**src/rtl/sync_debounce_pkg.sv**
```systemverilog
// Shared defaults and counter sizing for the sync_debounce block.
// Latency: n/a (declarations only).
// Backpressure: n/a (no handshake; level-based inputs/outputs).
//
// Contents:
//   NCH_DEF, STAGES_DEF, DEB_CYCLES_DEF : default parameter values
//   cnt_width()                         : debounce counter width for a given DEB_CYCLES
//   `SYNC_DEB_CNT_W(n)                  : same width as a text macro, for non-package users
`ifndef SYNC_DEB_CNT_W
`define SYNC_DEB_CNT_W(n) ($clog2((n) + 1))
`endif

package sync_debounce_pkg;

  localparam int NCH_DEF        = 4;
  localparam int STAGES_DEF     = 2;
  localparam int DEB_CYCLES_DEF = 16;

  // Counter must represent 0..DEB_CYCLES-1; sized on DEB_CYCLES+1 so the
  // width never collapses to zero for DEB_CYCLES == 1.
  function automatic int cnt_width(input int deb_cycles);
    return $clog2(deb_cycles + 1);
  endfunction

endpackage

```
**src/rtl/sync_debounce_chain.sv**
```systemverilog
// sync_chain: 1-bit multi-flop synchronizer for one asynchronous input.
// Latency: STAGES rising edges from a stable d to q.
// Backpressure: none; free-running sampler.
//
// Ports:
//   clk   : sampling clock
//   rst_n : asynchronous active-low reset, clears every stage
//   d     : asynchronous raw input
//   q     : synchronized sample (last stage)
module sync_chain
  import sync_debounce_pkg::*;
#(
  parameter int STAGES = STAGES_DEF
) (
  input  logic clk,
  input  logic rst_n,
  input  logic d,
  output logic q
);

  // Keep the stages together and away from retiming so the first flop has a
  // full cycle to resolve metastability.
  (* ASYNC_REG = "TRUE" *) logic [STAGES-1:0] sr;

  always_ff @(posedge clk or negedge rst_n) begin
    if (!rst_n) begin
      sr <= '0;
    end else begin
      sr <= {sr[STAGES-2:0], d};
    end
  end

  assign q = sr[STAGES-1];

endmodule

```
**src/rtl/sync_debounce.sv**
```systemverilog
// sync_debounce: per-channel synchronizer + debounce filter with edge pulses.
// Latency: STAGES+DEB_CYCLES edges to sync_out (STAGES+1 without SYNC_DEBOUNCE_EN); rise/fall one edge later.
// Backpressure: none; outputs are levels/pulses, consumer must sample every cycle.
//
// Build option: define SYNC_DEBOUNCE_EN to enable the debounce counter; when
// undefined, sync_out is the synchronized sample registered once and
// DEB_CYCLES only takes part in the parameter range check.
//
// Ports:
//   clk      : single clock, rising edge
//   rst_n    : asynchronous active-low reset
//   async_in : NCH raw asynchronous inputs
//   sync_out : NCH synchronized (and debounced) levels
//   rise     : NCH one-cycle pulses, cycle after sync_out goes 0->1
//   fall     : NCH one-cycle pulses, cycle after sync_out goes 1->0
module sync_debounce
  import sync_debounce_pkg::*;
#(
  parameter int NCH        = NCH_DEF,
  parameter int STAGES     = STAGES_DEF,
  parameter int DEB_CYCLES = DEB_CYCLES_DEF
) (
  input  logic           clk,
  input  logic           rst_n,
  input  logic [NCH-1:0] async_in,
  output logic [NCH-1:0] sync_out,
  output logic [NCH-1:0] rise,
  output logic [NCH-1:0] fall
);

  // Elaboration-time parameter range checks.
  if (NCH < 1 || NCH > 32) begin : g_bad_nch
    $error("sync_debounce: NCH out of range 1..32");
  end
  if (STAGES < 2 || STAGES > 4) begin : g_bad_stages
    $error("sync_debounce: STAGES out of range 2..4");
  end
  if (DEB_CYCLES < 1 || DEB_CYCLES > 65535) begin : g_bad_deb
    $error("sync_debounce: DEB_CYCLES out of range 1..65535");
  end

  for (genvar g = 0; g < NCH; g++) begin : g_ch
    logic s;        // synchronized sample
    logic lvl;      // accepted level, drives sync_out
    logic lvl_prev; // lvl one edge ago, for registered edge pulses
    logic rise_q;
    logic fall_q;

    sync_chain #(
      .STAGES (STAGES)
    ) u_chain (
      .clk   (clk),
      .rst_n (rst_n),
      .d     (async_in[g]),
      .q     (s)
    );

`ifdef SYNC_DEBOUNCE_EN
    localparam int CW = cnt_width(DEB_CYCLES);
    localparam logic [CW-1:0] CNT_LAST = CW'(DEB_CYCLES - 1);

    logic [CW-1:0] cnt;

    // cnt counts consecutive edges on which s disagreed with lvl. Any
    // agreement (including a glitch returning) restarts it; reaching
    // CNT_LAST commits the new level, so cnt never exceeds CNT_LAST.
    always_ff @(posedge clk or negedge rst_n) begin
      if (!rst_n) begin
        cnt <= '0;
        lvl <= 1'b0;
      end else if (s == lvl) begin
        cnt <= '0;
      end else if (cnt == CNT_LAST) begin
        cnt <= '0;
        lvl <= s;
      end else begin
        cnt <= cnt + CW'(1);
      end
    end
`else
    always_ff @(posedge clk or negedge rst_n) begin
      if (!rst_n) begin
        lvl <= 1'b0;
      end else begin
        lvl <= s;
      end
    end
`endif

    // Pulses are derived from the already-registered level, so they land
    // one edge after the sync_out transition; the two terms are mutually
    // exclusive by construction.
    always_ff @(posedge clk or negedge rst_n) begin
      if (!rst_n) begin
        lvl_prev <= 1'b0;
        rise_q   <= 1'b0;
        fall_q   <= 1'b0;
      end else begin
        lvl_prev <= lvl;
        rise_q   <= lvl & ~lvl_prev;
        fall_q   <= ~lvl & lvl_prev;
      end
    end

    assign sync_out[g] = lvl;
    assign rise[g]     = rise_q;
    assign fall[g]     = fall_q;
  end

endmodule

```
**config.mk**
```make
export PLATFORM = asap7
export DESIGN_NAME = sync_debounce
export DESIGN_NICKNAME = d
export VERILOG_FILES = /design/src/rtl/sync_debounce_pkg.sv /design/src/rtl/sync_debounce_chain.sv /design/src/rtl/sync_debounce.sv
export SDC_FILE = /design/constraint.sdc
export NUM_CORES = 1
export LEC_CHECK = 0
export ABC_AREA = 1
export BUFFER_PORTS_ARGS = -buffer_cell BUFx2_ASAP7_75t_R
export CAP_MARGIN = 0
export CORE_MARGIN = 1
export CORE_UTILIZATION = 34
export CORNER = WC
export CTS_BUF_LIST = BUFx8_ASAP7_75t_R
export CTS_CLUSTER_DIAMETER = 8
export DETAILED_ROUTE_END_ITERATION = 10
export PLACE_DENSITY = 0.58
export SETUP_SLACK_MARGIN = 5.0
export SYNTH_ARGS = -nofsm -noshare
export SYNTH_HDL_FRONTEND = slang
export SYNTH_SLANG_ARGS = --single-unit
export TNS_END_PERCENT = 20
```
**constraint.sdc**
```tcl
# times in ps, capacitances in fF
create_clock -name clk -period 220 [get_ports clk]
set_clock_uncertainty 15 [all_clocks]
set_input_delay 44 -clock clk [delete_from_list [all_inputs] [get_ports clk]]
set_output_delay 44 -clock clk [all_outputs]
set_load 2 [all_outputs]
```
======== Word level (Yosys, flattened, before mapping) ========
Cells that the tools add are included.
storage, ports and cells
  register bits ........................... 24
  latch bits .............................. 0
  memory bits (writable) .................. 0
  ROM bits ................................ 0
  output and inout port bits .............. 12
  word-level logic and storage cells ...... 36
  memories ................................ 0
operators by class
  add/subtract/negate cells ............... 0
  multiply operators ...................... 0
  divide/modulo/power cells ............... 0
  order comparisons ....................... 0
  equal/unequal tests ..................... 0
  shift-type cells ........................ 0
  multiplexer cells ....................... 0
  bitwise operators ....................... 16
  reduce and logical (&&, ||, !) cells .... 0
operators with widths
  cell       count
  AND 1 bit  8
  NOT 1 bit  8

======== Depth between registers and ports, before layout ========
Gate-level depths: netlist of run 1.
  word-level depth ........................ 2
  mapped depth ............................ 2
  depth with buffers taken out ............ 2

======== Cells and area by module ========
A second synthesis of run 1 with hierarchy kept.
unflattened totals
  cells, all modules ...................... 73
  area, all modules ....................... 12.641 sq um
by module, submodules not included
  module         instances  cells an instance  area an instance (sq um)  seq. area each (sq um)
  sync_debounce  1          53                 8.850                     6.065
  sync_chain     4          5                  0.948                     0.758

======== Worst setup path before layout of run 1 ========
OpenSTA, ideal clock, no wires.
  path kind ............................... register to output
  from .................................... register g_ch[0].lvl
  to ...................................... output sync_out[0]
  arrival ................................. 161.0 ps
  data required time ...................... 161.0 ps
  path slack .............................. 0.0 ps
  stages on the path, launching flop included .. 3
  buffers on the path ..................... 1
  path through ............................ DFFASRHQNx1 > INVx4 > BUFx2
RTL lines
  item                    line                 RTL
  start, declared         sync_debounce.sv:44  logic lvl;
  start signal, assigned  sync_debounce.sv:85  lvl <= s;
  end, declared           sync_debounce.sv:26  output logic [NCH-1:0] sync_out,
No word-level cell between the ends.

======== Final worst setup path of run 1 ========
  from .................................... register g_ch[2].lvl
  to ...................................... output sync_out[2]
RTL lines
  item                    line
  start, declared         sync_debounce.sv:44
  start signal, assigned  sync_debounce.sv:85
No word-level cell between the ends.

==> results of run 1 <==
[sequential cells by signal, indices dropped and copies added (netlist names)]
register,cells
g_ch.rise_q,4
g_ch.lvl_prev,4
g_ch.lvl,4
g_ch.fall_q,4
g_ch.u_chain.sr,8
[critical path, delay by kind of cell (launching register included)]
kind                   cells  cell delay (ps)
DFF                        1              110
buffers and inverters      2               46
[per-stage QoR]
stage               util [%]  area, um2
floorplan                  -       13.5
global placement        45.7       15.4
detailed placement      45.7       15.4
CTS                     51.5       17.3
global route            52.1       17.6
finish                  52.1       17.6
[placed cells by master, fill, tap and decap left out, types with 4 or more instances in the layout]
cell type / instances
DFFASRHQNx1: 24
NOR2x2: 5
BUFx6f: 7
BUFx2: 18
BUFx3: 12
TIEHIx1: 24
INVx4: 4
INVx1: 16
INVx2: 4
[where the power goes]
part / switching [mW] / internal, mW / leakage, nW
Clock: 0.0283 / 0.0364 / 9.90
Sequential: 0.00307 / 0.0821 / 57.3
Combinational: 0.0114 / 0.0117 / 86.2
Total: 0.0427 / 0.130 / 153
[logic make-up (layout without fill, tap and decap cells)]
family | after synthesis | count (layout) | share of synthesized area (%)
buf+inv | 36 | 64 | 17.6
flops | 24 | 24 | 74.4
other cells | 1 | 24 | 0.358
simple gates | 8 | 8 | 7.63
[layer usage]
metal  vias to the layer above  track usage (%)  share of wire, %
M1                         248                -                 -
M2                         316             5.25                34
M3                          26             6.82                54
M4                           9             1.32               7.2
M5                           0             1.91               4.3
M6                           0                0                 0
M7                           -                0                 0
[cell type report]
class	instances	share of cell area [%]
well taps	42	6.98
multi-input cells	8	5.65
flip-flops and latches	24	51.8
tie cells	24	5.98
clock buffers	3	2.99
repair buffers	37	19.3
inverters	24	7.31
[final timing paths]
kind                                  startpoint                     to  slack (ps)  depth (start not counted)
max                                  g_ch[2].lvl            sync_out[2]         -59                          2
min reg2reg                g_ch[1].u_chain.sr[0]  g_ch[1].u_chain.sr[1]          52                          1
min in group clk                     async_in[1]  g_ch[1].u_chain.sr[0]          17                          3
min                                        rst_n  g_ch[0].u_chain.sr[0]          12                          2
max in group asynchronous                  rst_n       g_ch[3].lvl_prev         144                          2
max reg2reg                          g_ch[1].lvl         g_ch[1].fall_q         -12                          4
[what timing repair did]
item,in CTS,in global routing
resized for setup,23,4
pin swaps,0,0
setup buffers,3,1
setup endpoints to repair,12,18
endpoints found under the hold margin,28,0
gates cloned,0,0
hold buffers,9,0
==> flow_summary.ini, run 1 <==
[sta]
setup_tns_ps = -540
setup_viol = 17
rsz0062_at_grt = yes
min_period_over_period_pct = 127
fmax_ghz = 3.59
slew_violations = 0
worstMarginPinSlew_ps = 155
finalHoldViolations = 0
worst_hold_slack_ps = 12.2
setup_ws_ps = -58.9
fin_crit_ps = 279
slew_headroom_pct = 51.5

[clock_network]
clkTransAtPathRegs_ps = 23
cts_buffers = 3
numClockSinks = 24
htreeDepth = 1
cts_tree = done
cts_buffer_depth = 2
clock_latency_ps = 64
clock-root-buffer = BUFx8

[critical_path]
critPathMaxFanout = 2
worstPathArrival_ps = 220
critPathSlowestCell = DFFASRHQNx1
path_class = reg -> out
required_ps = 161
critical_path.endpoint_type = output pin
crit_path_cell_trace = INVx4, BUFx6f
startpoint_type = flop
cpPeakStageDelay_ps = 110

[finish]
fillers = 179
final_nets = 128
synthToLayoutAreaGrowth_pct = 43.5
multiInputGateArea_um2 = 0.991
drive_above_1_share_pct = 44.2
regArea_um2 = 9.10
final_cell_count_no_fill = 162
diodes = 0

[route]
via_count = 599
wl_m3_um = 75
drt_wl_total_um = 139
drt_iter0_markers = 34
route.detailed.drc = 0
wl_per_cell_um = 0.858
wl_m2_um = 47
wl_m4_um = 10
viasPerCell = 3.70
drtPass1Iterations = 2
ant_nets = 0

[floorplan]
initial_utilization_pct = 36.3
core_um2 = 33.7
die_area_um2 = 64.0
fp.dieW_um = 8.00
ios = 18
die_h_um = 8.00
rows = 21

[global_route]
gr-total-overflow = 0
grt_pass1_vias = 628
grt_pass1_wl_um = 253
grt_start_max_net_pins = 25
grtUsageTotal_pct = 3.11

[place]
io_buffers = 17
place_ws_ps = 3.62
place_inst = 146
routabilityCongestion = 0.463
dp_hpwl_um = 96.9

[run_status]
status = finished, violations left
violations = negative setup slack

[yosys]
ys_seq_area_share_pct = 74.4
async_flop_share_pct = 100
yosysUniqueCellTypes = 8
ys_seq_elements = 24
ys_top_cells_by_area = DFFASRHQNx1, BUFx2, INVx1
synth.most_common_cell = DFFASRHQNx1
synth_area_per_cell_um2 = 0.177
netlist_top_cells_count = DFFASRHQNx1, INVx1, BUFx2
synthFlopType = DFFASRHQNx1
synth_cells = 69
synth_warnings = 1
synth_area_um2 = 12.2
synth_top_area_share_pct = 74.4
synth_top_area_cell = DFFASRHQNx1

[run]
drv_cap = 0

[power]
peakVddDrop_mv = 3.17
power_uw = 173
leakage_nw = 153
powerDensity_nw_per_um2 = 9860

[worst_hold_path]
holdCritPathClass = in -> async
Note: power is estimated with default switching activity, not from simulation.
==> inputs of run 2 (changes only) <==
--- a/config.mk
+++ b/config.mk
@@ -6,7 +6,6 @@
 export NUM_CORES = 1
 export LEC_CHECK = 0
 export ABC_AREA = 1
-export BUFFER_PORTS_ARGS = -buffer_cell BUFx2_ASAP7_75t_R
 export CAP_MARGIN = 0
 export CORE_MARGIN = 1
 export CORE_UTILIZATION = 34
@@ -14,7 +13,8 @@
 export CTS_BUF_LIST = BUFx8_ASAP7_75t_R
 export CTS_CLUSTER_DIAMETER = 8
 export DETAILED_ROUTE_END_ITERATION = 10
-export PLACE_DENSITY = 0.58
+export DONT_BUFFER_PORTS = 1
+export PLACE_DENSITY = 0.53
 export SETUP_SLACK_MARGIN = 5.0
 export SYNTH_ARGS = -nofsm -noshare
 export SYNTH_HDL_FRONTEND = slang
==> flow_summary.ini, run 2 (synthesis results as in run 1) <==
[floorplan]
initial_utilization_pct = 36.3
die_area_um2 = 64.0
rows = 21
die_h_um = 8.00
ios = 18
core_um2 = 33.7
fp.dieW_um = 8.00

[sta]
worstMarginPinSlew_ps = 155
fin_crit_ps = 261
setup_tns_ps = -313
min_period_over_period_pct = 119
slew_headroom_pct = 51.5
fmax_ghz = 3.83
slew_violations = 0
setup_ws_ps = -41.1
setup_viol = 12
rsz0062_at_grt = yes
finalHoldViolations = 0

[critical_path]
critical_path.endpoint_type = output pin
cpLargestDelayFamily = flip-flops
crit_path_cell_trace = INVx4
cpPeakStageDelay_ps = 110
path_buf_inv = 1
startpoint_type = flop
required_ps = 161
critPathSlowestCell = DFFASRHQNx1
path_class = reg -> out
worstPathArrival_ps = 202
critPathMaxFanout = 3

[global_route]
grt_pass1_wl_um = 231
grtUsageTotal_pct = 2.90
grt_pass1_vias = 581
grt_start_max_net_pins = 25
gr-total-overflow = 0

[route]
wl_per_cell_um = 0.889
viasPerCell = 3.92
drt_iter0_markers = 4
drtPass1Iterations = 2
drt_wl_total_um = 128
route.detailed.drc = 0
via_count = 565
ant_nets = 0

[place]
io_buffers = 0
routabilityCongestion = 0.483
dp_hpwl_um = 91.4

[worst_hold_path]
holdCritPathClass = in -> async

[finish]
final_nets = 109
largest_register_ff_count = 8
regMostFlops = g_ch.u_chain.sr
final_cell_mix = DFFASRHQNx1, TIEHIx1, BUFx2
diodes = 0
fillers = 183
drive_above_1_share_pct = 41.2
synthToLayoutAreaGrowth_pct = 27.6

[run]
drv_cap = 0

[clock_network]
cts_buffers = 3
cts_tree = done
clkTransAtPathRegs_ps = 24
htreeDepth = 1
numClockSinks = 24
clock-root-buffer = BUFx8
cts_buffer_depth = 2
clock_latency_ps = 64

[run_status]
violations = negative setup slack
status = finished, violations left

[power]
powerDensity_nw_per_um2 = 10800
leakage_nw = 117
power_uw = 169
peakVddDrop_mv = 3.14
[run 2: final cells by class]
type | instances | area (um2) | area share, %
Sequential cell | 24 | 9.10 | 58.3
Inverter | 24 | 1.40 | 8.96
Timing Repair Buffer | 18 | 1.31 | 8.40
Tap cell | 42 | 1.22 | 7.84
Tie cell | 24 | 1.05 | 6.72
Multi-Input combinational cell | 8 | 0.933 | 5.98
Clock buffer | 3 | 0.525 | 3.36
Clock inverter | 1 | 0.0729 | 0.467
[run 2: final timing paths]
check                                       from               endpoint  slack (ps)  cells past startpoint
hold reg to reg            g_ch[2].u_chain.sr[0]  g_ch[2].u_chain.sr[1]          51                      1
min in group clk                     async_in[0]  g_ch[0].u_chain.sr[0]          16                      3
hold / removal                             rst_n  g_ch[3].u_chain.sr[1]          10                      2
max in group asynchronous                  rst_n       g_ch[3].lvl_prev         144                      2
setup / recovery                     g_ch[2].lvl            sync_out[2]         -41                      1
setup reg to reg                     g_ch[2].lvl         g_ch[2].rise_q           7                      2
[run 2: report_power, final]
part	internal, mW	leakage (nW)	switching [mW]
combinational	0.00535	48.2	0.00974
clock	0.0378	11.0	0.0305
sequential	0.0820	57.3	0.00342
[run 2: layer usage]
layer	vias up	wire length, um	track usage, %
M1	211	-	-
M2	317	42	4.66
M3	27	66	6.04
M4	10	14	1.95
M5	0	5	1.71
M6	0	0	0
M7	-	0	0
[run 2: per-stage QoR]
stage,util [%],worst slack [ps],std cells,hold slack (ps),area (um2)
3_5_place_dp,40.3,25.7,122,1.48,13.6
5_1_grt,46.4,-47.5,144,13.4,15.6
3_3_place_gp,40.3,26.8,122,1.37,13.6
2_1_floorplan,-,4.57,92,0.752,13.5
6_report,46.4,-41.1,144,10.4,15.6
4_1_cts,45.7,-47.5,141,12.7,15.4
[run 2: repair_timing]
item	in CTS	in global routing
gates resized for setup	8	0
endpoints found under the hold margin	28	0
endpoints found under the setup margin	12	12
setup buffers	1	3
hold buffers	14	0
